`config.mk`:
```
export PLATFORM = ihp-sg13g2
export DESIGN_NAME = dragon_length_ctrl_flat
export DESIGN_NICKNAME = d
export VERILOG_FILES = /design/src/rtl/dragon_length_ctrl_if.sv /design/src/rtl/dragon_length_ctrl.sv /design/src/flat_wrapper.sv
export SDC_FILE = /design/constraint.sdc
export NUM_CORES = 1
export LEC_CHECK = 0
export BUFFER_PORTS_ARGS = -buffer_cell sg13g2_buf_2
export CAP_MARGIN = 20
export CORE_AREA = 35 35 98 101
export DETAILED_ROUTE_END_ITERATION = 12
export DIE_AREA = 0 0 133 136
export PLACE_DENSITY = 0.68
export SYNTH_ARGS = -nofsm -noshare
export SYNTH_HDL_FRONTEND = slang
export SYNTH_SLANG_ARGS = --single-unit
```
`constraint.sdc`:
```
create_clock -name clk -period 1.9 [get_ports clk]
set_clock_uncertainty 0.05 [all_clocks]
set_input_delay 0.19 -clock clk [delete_from_list [all_inputs] [get_ports clk]]
set_output_delay 0.19 -clock clk [all_outputs]
set_load 0.02 [all_outputs]
```
`src/rtl/dragon_length_ctrl_if.sv`:
```
`default_nettype none
// ============================================================================
// Module      : dragon_length_ctrl_if
// Description : Bundles the frame-sync/request inputs and the body-facing
//               outputs of the dragon length controller.
//               master : collision/video side (drives vsync and requests)
//               slave  : dragon_length_ctrl (drives body-facing outputs)
//   vsync           frame sync level, sampled on clk
//   heal_req        one-clk grow request pulse
//   hit_req         one-clk shrink request pulse
//   lengthUpdate    01 HEAL, 10 HIT, 00 otherwise (single clk)
//   movementCounter frame counter to the body
//   dragon_len      current segment count
//   invuln          high while hits are ignored
//   game_over       sticky, high after a hit at length 0
// Revision    : 1.0 - initial release
// ============================================================================
interface dragon_length_ctrl_if;
   logic       vsync;
   logic       heal_req;
   logic       hit_req;
   logic [1:0] lengthUpdate;
   logic [5:0] movementCounter;
   logic [2:0] dragon_len;
   logic       invuln;
   logic       game_over;

   modport master (
      output vsync, heal_req, hit_req,
      input  lengthUpdate, movementCounter, dragon_len, invuln, game_over
   );

   modport slave (
      input  vsync, heal_req, hit_req,
      output lengthUpdate, movementCounter, dragon_len, invuln, game_over
   );
endinterface
`default_nettype wire

```
`src/rtl/dragon_length_ctrl.sv`:
```
`default_nettype none
// ============================================================================
// Module      : dragon_length_ctrl
// Description : Frame-rate controller for the dragon body. Collects heal/hit
//               request pulses, arbitrates them (hit first) and issues at most
//               one single-clk lengthUpdate pulse per frame. Also generates
//               movementCounter, tracks the segment count, applies post-hit
//               invulnerability and flags game over.
// Ports       : clk    - system clock
//               reset  - synchronous, active-low
//               bus    - dragon_length_ctrl_if.slave (vsync, heal_req,
//                        hit_req in; lengthUpdate, movementCounter,
//                        dragon_len, invuln, game_over out)
// Config      : DRAGON_LEN_CTRL_INVULN_EN - when defined, an applied hit
//               makes further hits ignored for INVULN_FRAMES frames; when
//               undefined invuln is tied 0 and every hit_req is latched.
// Revision    : 1.0 - initial release
// ============================================================================
module dragon_length_ctrl #(
   parameter int MOVE_PERIOD   = 20,
   parameter int INVULN_FRAMES = 60,
   parameter int MAX_LEN       = 7
) (
   input  wire logic           clk,
   input  wire logic           reset,
   dragon_length_ctrl_if.slave bus
);

   localparam logic [1:0] UPD_NONE = 2'b00;
   localparam logic [1:0] UPD_HEAL = 2'b01;
   localparam logic [1:0] UPD_HIT  = 2'b10;
   localparam logic [2:0] LEN_MAX  = 3'(MAX_LEN);
   localparam logic [5:0] MC_LAST  = 6'(MOVE_PERIOD - 1);

   typedef enum logic [1:0] {
      S_IDLE  = 2'd0,
      S_ISSUE = 2'd1,
      S_OVER  = 2'd2
   } state_t;

   state_t     state_q, state_d;
   logic       vsync_q, vsync_qq;
   logic       frame_tick;
   logic [1:0] heal_pend_q, heal_pend_d;
   logic       hit_pend_q, hit_pend_d;
   logic [1:0] upd_q, upd_d;
   logic [5:0] mc_q, mc_d;
   logic [2:0] len_q, len_d;
   logic       over_q, over_d;
   logic       heal_dec;
   logic       heal_inc;
   logic       invuln_load;
   logic       invuln_w;

   // vsync_q is the sampled level; the tick is formed one stage later so
   // it is high in the cycle after the edge that first sees vsync high.
   assign frame_tick = vsync_q & ~vsync_qq;

   always_comb begin
      state_d     = state_q;
      hit_pend_d  = hit_pend_q;
      heal_pend_d = heal_pend_q;
      upd_d       = UPD_NONE;
      len_d       = len_q;
      over_d      = over_q;
      mc_d        = mc_q;
      heal_dec    = 1'b0;
      heal_inc    = 1'b0;
      invuln_load = 1'b0;

      // The arbitration result is registered on the tick edge, so the
      // pulse, dragon_len and invuln all appear together in S_ISSUE.
      case (state_q)
         S_IDLE: begin
            if (frame_tick && (hit_pend_q || (heal_pend_q != 2'd0))) begin
               state_d = S_ISSUE;
               if (hit_pend_q) begin
                  hit_pend_d = 1'b0;
                  if (len_q != 3'd0) begin
                     upd_d       = UPD_HIT;
                     len_d       = len_q - 3'd1;
                     invuln_load = 1'b1;
                  end else begin
                     over_d = 1'b1;
                  end
               end else begin
                  heal_dec = 1'b1;
                  if (len_q < LEN_MAX) begin
                     upd_d = UPD_HEAL;
                     len_d = len_q + 3'd1;
                  end
               end
            end
         end
         S_ISSUE: state_d = over_q ? S_OVER : S_IDLE;
         default: state_d = S_OVER;
      endcase

      if (state_q != S_OVER) begin
         // A request on the tick edge sets the pend after it was consumed.
         if (bus.hit_req && !invuln_w) begin
            hit_pend_d = 1'b1;
         end
         heal_inc = bus.heal_req && ((heal_pend_q != 2'd3) || heal_dec);
         if (frame_tick) begin
            mc_d = (mc_q == MC_LAST) ? 6'd0 : mc_q + 6'd1;
         end
      end

      case ({heal_inc, heal_dec})
         2'b10:   heal_pend_d = heal_pend_q + 2'd1;
         2'b01:   heal_pend_d = heal_pend_q - 2'd1;
         default: heal_pend_d = heal_pend_q;
      endcase
   end

   always_ff @(posedge clk) begin
      if (!reset) begin
         state_q     <= S_IDLE;
         vsync_q     <= 1'b0;
         vsync_qq    <= 1'b0;
         heal_pend_q <= 2'd0;
         hit_pend_q  <= 1'b0;
         upd_q       <= UPD_NONE;
         mc_q        <= 6'd0;
         len_q       <= 3'd0;
         over_q      <= 1'b0;
      end else begin
         state_q     <= state_d;
         vsync_q     <= bus.vsync;
         vsync_qq    <= vsync_q;
         heal_pend_q <= heal_pend_d;
         hit_pend_q  <= hit_pend_d;
         upd_q       <= upd_d;
         mc_q        <= mc_d;
         len_q       <= len_d;
         over_q      <= over_d;
      end
   end

`ifdef DRAGON_LEN_CTRL_INVULN_EN
   localparam int          INV_W    = $clog2(INVULN_FRAMES + 1);
   localparam logic [INV_W-1:0] INV_LOAD = INV_W'(INVULN_FRAMES);

   logic [INV_W-1:0] inv_cnt_q;

   // A load on the tick edge takes precedence over that tick's decrement.
   always_ff @(posedge clk) begin
      if (!reset) begin
         inv_cnt_q <= '0;
      end else if (invuln_load) begin
         inv_cnt_q <= INV_LOAD;
      end else if (frame_tick && (inv_cnt_q != '0)) begin
         inv_cnt_q <= inv_cnt_q - 1'b1;
      end
   end

   assign invuln_w = (inv_cnt_q != '0);
`else
   assign invuln_w = 1'b0;
   wire unused_invuln = invuln_load ^ (INVULN_FRAMES != 0);
`endif

   assign bus.lengthUpdate    = upd_q;
   assign bus.movementCounter = mc_q;
   assign bus.dragon_len      = len_q;
   assign bus.invuln          = invuln_w;
   assign bus.game_over       = over_q;

endmodule
`default_nettype wire
```
`src/flat_wrapper.sv`:
```
// flat-port wrapper written by rule: the top's interface ports become plain ports
module dragon_length_ctrl_flat 
#(
   parameter int MOVE_PERIOD   = 20,
   parameter int INVULN_FRAMES = 60,
   parameter int MAX_LEN       = 7
)
  (clk, reset, bus_vsync, bus_heal_req, bus_hit_req, bus_lengthUpdate, bus_movementCounter, bus_dragon_len, bus_invuln, bus_game_over);
  dragon_length_ctrl_if bus_i ();
  input  wire logic clk;
  input  wire logic reset;
  input wire logic [$bits(bus_i.vsync)-1:0] bus_vsync;
  input wire logic [$bits(bus_i.heal_req)-1:0] bus_heal_req;
  input wire logic [$bits(bus_i.hit_req)-1:0] bus_hit_req;
  output wire logic [$bits(bus_i.lengthUpdate)-1:0] bus_lengthUpdate;
  output wire logic [$bits(bus_i.movementCounter)-1:0] bus_movementCounter;
  output wire logic [$bits(bus_i.dragon_len)-1:0] bus_dragon_len;
  output wire logic [$bits(bus_i.invuln)-1:0] bus_invuln;
  output wire logic [$bits(bus_i.game_over)-1:0] bus_game_over;
  assign bus_i.vsync = bus_vsync;
  assign bus_i.heal_req = bus_heal_req;
  assign bus_i.hit_req = bus_hit_req;
  assign bus_lengthUpdate = bus_i.lengthUpdate;
  assign bus_movementCounter = bus_i.movementCounter;
  assign bus_dragon_len = bus_i.dragon_len;
  assign bus_invuln = bus_i.invuln;
  assign bus_game_over = bus_i.game_over;
  dragon_length_ctrl #(.MOVE_PERIOD(MOVE_PERIOD), .INVULN_FRAMES(INVULN_FRAMES), .MAX_LEN(MAX_LEN)) u_core (.clk(clk), .reset(reset), .bus(bus_i));
endmodule
```
==> impl_metrics.csv, run 1 <==
group,metric,value,unit
clocking,cts_root_buf,"buf_2",
critical_path,worstPathArrival,1.18,ns
clocking,clockBufferDepth,2,
sta,setup_violations,0,
clocking,numCtsBuffers,5,
synthesis,synth_comb_area_leader,"simple AND/OR/NAND/NOR gates",
detailed_routing,route.vias.total,768,
synthesis,yosys_most_used_dff,"dfrbpq_1",
clocking,cts.htree.levels,2,
grt,grt_pass1_wl,4590,um
detailed_routing,vias_per_cell,5.33,
placement,dp.cells,138,
sta,hold_viol_final,0,
clocking,cts_tree,"done",
floorplan,design.die.area,18100,sq um
critical_path,setup.worst_path.class,"reg -> reg",
floorplan,fp.dieW,133,um
floorplan,die_y,136,um
placement,place_congestion,0.480,
critical_path,crit_path_max_fanout,5,
placement,portBuffers,16,
grt,grt_pass1_vias,741,
flow_run,cap_violations,0,
clocking,cts_setup_buffers,0,
detailed_routing,routedWlPerCell,21.4,um
synthesis,synth_cell_types,29,
detailed_routing,drc,0,
power_and_ir_drop,leakage,115,nW
synthesis,synth_area,1770,sq um
synthesis,post_synth_mux_area_share,2.05,%
floorplan,core,3800,sq um
outcome,status,"finished, final reports clean",
power_and_ir_drop,ir_drop,0.00616,V
critical_path,critPathSlowestCell,"dfrbpq_1",
min_path,worstHoldPathType,"in -> reg",
power_and_ir_drop,power_density,365,nW/um^2
synthesis,ys_seq_area_share,52.6,%
critical_path,rr_worst_depth,5,
grt,grt_use_total,2.40,%
clocking,clkTransAtPathRegs,0.06,ns
cells_and_area,layout.nets,150,
sta,rsz0062_at_grt,"no",
detailed_routing,dr.pass1.iters,4,
sta,max_slew.worst_pin.slew,0.299,ns
synthesis,yosysWarnings,1,
detailed_routing,wirelength,3090,um
detailed_routing,ant_nets,0,
clocking,cts_sinks,19,
synthesis,syn_inst,105,
cells_and_area,layout_commonest_cell,"buf_2",
cells_and_area,antennaDiodeCount,0,
critical_path,startpoint_type,"flop",
floorplan,initial_utilization,46.5,%
sta,relSlewSlack,88.1,%
detailed_routing,drtIter0Drc,62,
sta,fmax,861,MHz
clocking,ctsResizeCount,0,
placement,hpwl,2370,um
cells_and_area,final_cell_count_no_fill,144,
synthesis,yosys.area_share.xor_xnor,4.10,%
synthesis,synth_seq_cells,19,
cells_and_area,area_delta_synth_final,17.1,%
floorplan,boundaryPins,18,
sta,finalCritPeriodShare,61.2,%
synthesis,synth-compound-area-share,10.0,%
synthesis,avgSynthCellArea,16.8,sq um
critical_path,cp.required,1.91,ns
floorplan,tapCellCount,0,
grt,grt_overflow,0,
cells_and_area,fill_cells,221,
clocking,cts_hold_buf,0,
sta,finalSetupTns,0,ns
grt,antenna_found_initial,0,
cells_and_area,layout_common_cells,"buf_2 (21), dfrbpq_1 (19), tiehi (19)",
clocking,clk_latency,0.19,ns
sta,period_minus_slack,1.16,ns
critical_path,worstPathCellList,"nand2b_1 -> and4_1 -> nand3_1 -> xor2_1 -> nor3_1",
critical_path,cpPeakStageDelay,0.25,ns
sta,drv_fanout,0,
floorplan,rows,16,
cells_and_area,layout-drive-gt1-share,17.4,%
min_path,hold_depth,2,
synthesis,synth-simple-area-share,25.4,%
sta,maxSlewViolCount,0,
grt,grt_start_max_net_pins,9,
critical_path,crit_path_end_kind,"flop",
==> synthesized netlist by cell type, types with 3 or more instances <==
cell type,instances,area (sq um)
a21oi_1,6,54.4
a22oi_1,3,32.5
and2_1,3,27.2
dfrbpq_1,19,931
inv_1,9,49.0
nand2_1,10,72.6
nor2_1,10,72.6
nor2b_1,4,36.3
nor3_1,5,45.4
o21ai_1,7,63.5
xor2_1,4,58.1
==> flip-flops by register name (all words and copies together) (netlist names) <==
name                        count
u_core.bus.lengthUpdate         2
u_core.vsync_q                  1
u_core.bus.dragon_len           3
u_core.hit_pend_q               1
u_core.state_q                  2
u_core.bus.game_over            1
u_core.bus.movementCounter      6
u_core.heal_pend_q              2
u_core.vsync_qq                 1
==> area by class of cell <==
class                      count  area, sq um  share of cell area (%)
clock buffer                   5         45.4                    2.19
clock inverter                 1         5.44                   0.263
inverter                       9         49.0                    2.36
multi-input combinational     72          737                    35.6
sequential                    19          931                    44.9
tie                           20          145                    7.01
timing repair buffer          18          160                    7.71
==> critical path: cells and delay by family (launching register included) <==
kind          cells  cell delay [ns]
simple gates      4             0.62
flops             1             0.25
xor+xnor          1             0.12
==> worst paths after layout <==
check	from	endpoint	slack, ns
worst max-delay path	u_core.state_q[0]	u_core.bus.movementCounter[4]	0.74
worst max register to register	u_core.state_q[0]	u_core.bus.movementCounter[4]	0.74
worst min-delay path	bus_vsync	u_core.vsync_q	0.09
worst min register to register	u_core.vsync_q	u_core.vsync_qq	0.25
==> metal layers <==
| layer | GRT usage, % | routed length [um] | share of wire (%) |
|---|---|---|---|
| Metal4 | 0.0254 | 41 | 1.3 |
| Metal3 | 3.97 | 1420 | 46 |
| Metal2 | 5.81 | 1620 | 53 |
| Metal5 | 0 | 0 | 0 |
==> per-stage QoR <==
step	setup slack [ns]	power [mW]	cell area [sq um]	util (%)	hold slack, ns
4_1_cts	0.737	0.760	2070	54.5	0.0785
3_3_place_gp	0.806	0.619	2020	53.1	0.240
5_1_grt	0.652	0.783	2070	54.5	0.0677
3_5_place_dp	0.759	0.620	2020	53.1	0.241
6_report	0.738	0.755	2070	54.5	0.0887
2_1_floorplan	0.893	0.605	1900	-	0.223
==> power by group <==
| group | total [mW] | internal, mW | switching (mW) |
|---|---|---|---|
| clock network | 0.144 | 0.0540 | 0.0904 |
| registers | 0.561 | 0.552 | 0.00881 |
| logic | 0.0499 | 0.0210 | 0.0288 |
| total | 0.755 | 0.627 | 0.128 |
==> kinds of logic (layout without fill, tap and decap cells) <==
logic type	count (synthesis)	count (layout)
AND/OR/NAND/NOR	47	47
multiplexers	2	2
buffers and inverters	12	33
XOR/XNOR	5	5
flip-flops	19	19
other	2	20
AO/OA/AOI/OAI	18	18
Power figures use the tool's default switching activity.
==> run 2, diff against run 1 <==
==> constraint.sdc (replaced) <==
create_clock -name clk -period 1.1 [get_ports clk]
set_clock_uncertainty 0.05 [all_clocks]
set_input_delay 0.11 -clock clk [delete_from_list [all_inputs] [get_ports clk]]
set_output_delay 0.11 -clock clk [all_outputs]
set_load 0.02 [all_outputs]
==> impl_metrics.csv, run 2 (synthesized netlist as in run 1, its figures left out) <==
group,metric,value,unit
outcome,status,"finished, final reports clean",
detailed_routing,route.vias.total,787,
sta,finalCritPeriodShare,95.7,%
sta,finalSetupTns,0,ns
sta,maxSlewViolCount,0,
grt,grt_pass1_vias,798,
critical_path,setup.worst_path.class,"reg -> reg",
sta,fin_ws,0.0478,ns
floorplan,rows,16,
critical_path,cp.required,1.11,ns
grt,grt_pass1_wl,4950,um
sta,relSlewSlack,93.8,%
floorplan,boundaryPins,18,
cells_and_area,largest_reg_flops,6,
sta,drv_fanout,0,
critical_path,cpPeakStageDelay,0.19,ns
cells_and_area,final_cell_count_no_fill,149,
cells_and_area,layout-drive-gt1-share,19.5,%
critical_path,critPathSlowestCell,"dfrbpq_1",
sta,hold_viol_final,0,
detailed_routing,routedWlPerCell,21.2,um
sta,fmax,950,MHz
grt,grt_overflow,0,
clocking,clk_latency,0.19,ns
power_and_ir_drop,power_density,613,nW/um^2
sta,setup_violations,0,
floorplan,die_y,136,um
placement,place_area,2040,sq um
detailed_routing,drc,0,
cells_and_area,layout_common_cells,"buf_2 (22), tiehi (19), dfrbpq_1 (17)",
detailed_routing,dr.pass1.iters,4,
critical_path,crit_path_max_fanout,3,
cells_and_area,utilization,55.9,%
placement,portBuffers,16,
detailed_routing,ant_nets,0,
sta,max_slew.worst_pin.slew,0.156,ns
clocking,cts_root_buf,"buf_2",
cells_and_area,design_area,2120,sq um
clocking,numCtsBuffers,5,
critical_path,startpoint_type,"flop",
grt,grt_use_total,2.52,%
power_and_ir_drop,leakage,110,nW
floorplan,initial_utilization,46.5,%
floorplan,design.die.area,18100,sq um
detailed_routing,drtIter0Drc,60,
detailed_routing,vias_per_cell,5.28,
floorplan,core,3800,sq um
critical_path,worstPathArrival,1.07,ns
grt,antenna_found_initial,0,
clocking,clockBufferDepth,2,
placement,place_congestion,0.479,
placement,dp.cells,141,
cells_and_area,layout.nets,155,
critical_path,worstPathCellList,"nand2b_2 -> nor4_2 -> buf_1 -> nand4_1 -> o21ai_1 -> a221oi_1",
flow_run,cap_violations,0,
cells_and_area,area_delta_synth_final,20.1,%
min_path,worstHoldPathType,"in -> reg",
detailed_routing,wirelength,3170,um
cells_and_area,layout_commonest_cell,"buf_2",
placement,place_ws,0.0350,ns
grt,grt_start_max_net_pins,9,
floorplan,fp.dieW,133,um
sta,holdWs,0.0535,ns
clocking,clkTransAtPathRegs,0.06,ns
clocking,cts_tree,"done",
cells_and_area,antennaDiodeCount,0,
power_and_ir_drop,ir_drop,0.00533,V
placement,hpwl,2460,um
sta,rsz0062_at_grt,"yes",
floorplan,tapCellCount,0,
clocking,cts_sinks,19,
power_and_ir_drop,power,1.30,mW
clocking,cts.htree.levels,2,
sta,period_minus_slack,1.05,ns
critical_path,crit_path_end_kind,"flop",
==> run 2: final timing paths <==
check,start,slack [ns],depth (start not counted),endpoint
min reg2reg,u_core.vsync_q,0.25,1,u_core.vsync_qq
min,bus_hit_req,0.05,3,u_core.hit_pend_q
max,u_core.vsync_qq,0.05,6,u_core.heal_pend_q[0]
max reg2reg,u_core.vsync_qq,0.05,6,u_core.heal_pend_q[0]
==> run 2: final cells by class <==
type | instances | area, sq um
Fill cell | 231 | 1680
Sequential cell | 19 | 934
Multi-Input combinational cell | 72 | 738
Timing Repair Buffer | 23 | 207
Tie cell | 20 | 145
Inverter | 9 | 49.0
Clock buffer | 5 | 45.4
Clock inverter | 1 | 5.44
==> run 2: where the power goes <==
group,internal [mW],switching [mW]
registers,0.955,0.0139
logic,0.0408,0.0532
clock network,0.0931,0.147
total,1.09,0.214
==> run 2: metal layers <==
metal	GRT usage, %	routed length [um]
Metal2	6.16	1600
Metal3	4.16	1530
Metal4	0	32
Metal5	0	0
==> run 2: repair_timing <==
item	in CTS	in global routing
hold endpoints to repair	0	1
setup endpoints to repair	0	4
setup buffers	0	1
hold buffers	0	1
gates resized for setup	0	3
==> run 2: worst max-delay path, delay by kind of cell (launching register included) <==
kind | cells | cell delay [ns]
compound gates | 2 | 0.14
buf+inv | 1 | 0.12
flops | 1 | 0.19
simple gates | 3 | 0.43
==> run 3, diff against run 2 <==
--- a/config.mk
+++ b/config.mk
@@ -10,6 +10,8 @@
 export CORE_AREA = 35 35 98 101
 export DETAILED_ROUTE_END_ITERATION = 12
 export DIE_AREA = 0 0 133 136
+export GPL_TIMING_DRIVEN = 0
+export MAX_ROUTING_LAYER = Metal4
 export PLACE_DENSITY = 0.68
 export SYNTH_ARGS = -nofsm -noshare
 export SYNTH_HDL_FRONTEND = slang
==> constraint.sdc (replaced) <==
create_clock -name clk -period 1.09 [get_ports clk]
set_clock_uncertainty 0.05 [all_clocks]
set_input_delay 0.109 -clock clk [delete_from_list [all_inputs] [get_ports clk]]
set_output_delay 0.109 -clock clk [all_outputs]
set_load 0.02 [all_outputs]
==> impl_metrics.csv, run 3 (synthesized netlist as in run 1, its figures left out) <==
group,metric,value,unit
outcome,status,"finished, final reports clean",
cells_and_area,layout-drive-gt1-share,21.9,%
floorplan,fp.dieW,133,um
sta,relSlewSlack,92.4,%
sta,maxSlewViolCount,0,
floorplan,tapCellCount,0,
detailed_routing,routedWlPerCell,21.2,um
critical_path,crit_path_max_fanout,4,
sta,finalSetupTns,0,ns
detailed_routing,ant_nets,0,
critical_path,setup.worst_path.class,"reg -> reg",
detailed_routing,drc,0,
sta,holdWs,0.0380,ns
critical_path,startpoint_type,"flop",
floorplan,core,3800,sq um
grt,antenna_found_initial,0,
critical_path,crit_path_end_kind,"flop",
floorplan,die_y,136,um
sta,hold_viol_final,0,
sta,setup_violations,0,
sta,fin_ws,0.0504,ns
grt,grt_use_total,3.58,%
clocking,clkTransAtPathRegs,0.06,ns
cells_and_area,design_area,2200,sq um
flow_run,cap_violations,0,
grt,grt_start_max_net_pins,9,
clocking,numCtsBuffers,5,
sta,finalCritPeriodShare,95.4,%
detailed_routing,drtIter0Drc,44,
clocking,cts_sinks,19,
placement,place_area,2060,sq um
cells_and_area,utilization,57.8,%
floorplan,rows,16,
clocking,clockBufferDepth,2,
detailed_routing,route.vias.total,816,
power_and_ir_drop,leakage,107,nW
clocking,clk_latency,0.20,ns
clocking,cts_root_buf,"buf_2",
cells_and_area,largest_reg_flops,6,
sta,drv_fanout,0,
clocking,cts_tree,"done",
power_and_ir_drop,power_density,603,nW/um^2
grt,grt_pass1_wl,4900,um
critical_path,cp.required,1.11,ns
min_path,worstHoldPathType,"in -> reg",
sta,period_minus_slack,1.04,ns
clocking,cts.htree.levels,2,
placement,dp.cells,141,
detailed_routing,wirelength,3280,um
placement,place_ws,-0.0440,ns
cells_and_area,area_delta_synth_final,24.2,%
grt,grt_pass1_vias,782,
placement,hpwl,2410,um
detailed_routing,wl_metal2,1830,um
cells_and_area,layout_commonest_cell,"buf_2",
sta,max_slew.worst_pin.slew,0.191,ns
cells_and_area,antennaDiodeCount,0,
detailed_routing,wl_metal4,59,um
critical_path,worstPathArrival,1.06,ns
detailed_routing,wl_metal3,1390,um
placement,place_congestion,0.589,
cells_and_area,layout_common_cells,"buf_2 (22), tiehi (19), dfrbpq_1 (15)",
cells_and_area,final_cell_count_no_fill,155,
power_and_ir_drop,power,1.33,mW
grt,grt_overflow,0,
detailed_routing,dr.pass1.iters,4,
power_and_ir_drop,ir_drop,0.0106,V
sta,fmax,962,MHz
cells_and_area,layout.nets,161,
floorplan,initial_utilization,46.5,%
placement,portBuffers,16,
floorplan,design.die.area,18100,sq um
detailed_routing,vias_per_cell,5.26,
floorplan,boundaryPins,18,
[run 3: metal layers]
metal | track usage, % | up-vias | share of wire (%)
Metal5 | - | - | 0
Metal1 | - | 455 | -
Metal2 | 6.62 | 340 | 56
Metal4 | 0 | 0 | 1.8
Metal3 | 3.99 | 21 | 42
[run 3: worst max-delay path, stage by stage (launching register included)]
cell and delay (ns):
dfrbpq_2 0.21, nand2b_2 0.10, and4_2 0.22, nand3_1 0.11
xor2_1 0.12, nor3_1 0.10
[run 3: final timing paths]
path | end | slack (ns) | cells after the start | from
worst max-delay path | u_core.bus.movementCounter[4] | 0.05 | 5 | u_core.state_q[0]
worst min register to register | u_core.vsync_qq | 0.25 | 1 | u_core.vsync_q
worst min-delay path | u_core.hit_pend_q | 0.04 | 3 | bus_hit_req
worst max register to register | u_core.bus.movementCounter[4] | 0.05 | 5 | u_core.state_q[0]
[run 3: power breakdown]
part | switching [mW] | internal, mW | total [mW]
clock | 0.153 | 0.0940 | 0.247
combinational | 0.0525 | 0.0436 | 0.0960
sequential | 0.0165 | 0.966 | 0.982
total | 0.222 | 1.10 | 1.33
[run 3: area by class of cell]
type,instances,area [sq um]
buffer,3,38.1
inverter,9,49.0
clock inverter,1,5.44
clock buffer,5,45.4
multi-input combinational,72,748
fill,226,1610
timing repair buffer,26,229
tie,20,145
sequential,19,938
[run 3: timing repair]
| item | CTS | global route |
|---|---|---|
| gates resized for setup | 1 | 6 |
| setup endpoints to repair | 7 | 8 |
| setup buffers | 4 | 3 |
| hold buffers | 0 | 1 |
| gates cloned | 0 | 0 |
| endpoints found under the hold margin | 0 | 1 |
| pin swaps | 1 | 1 |
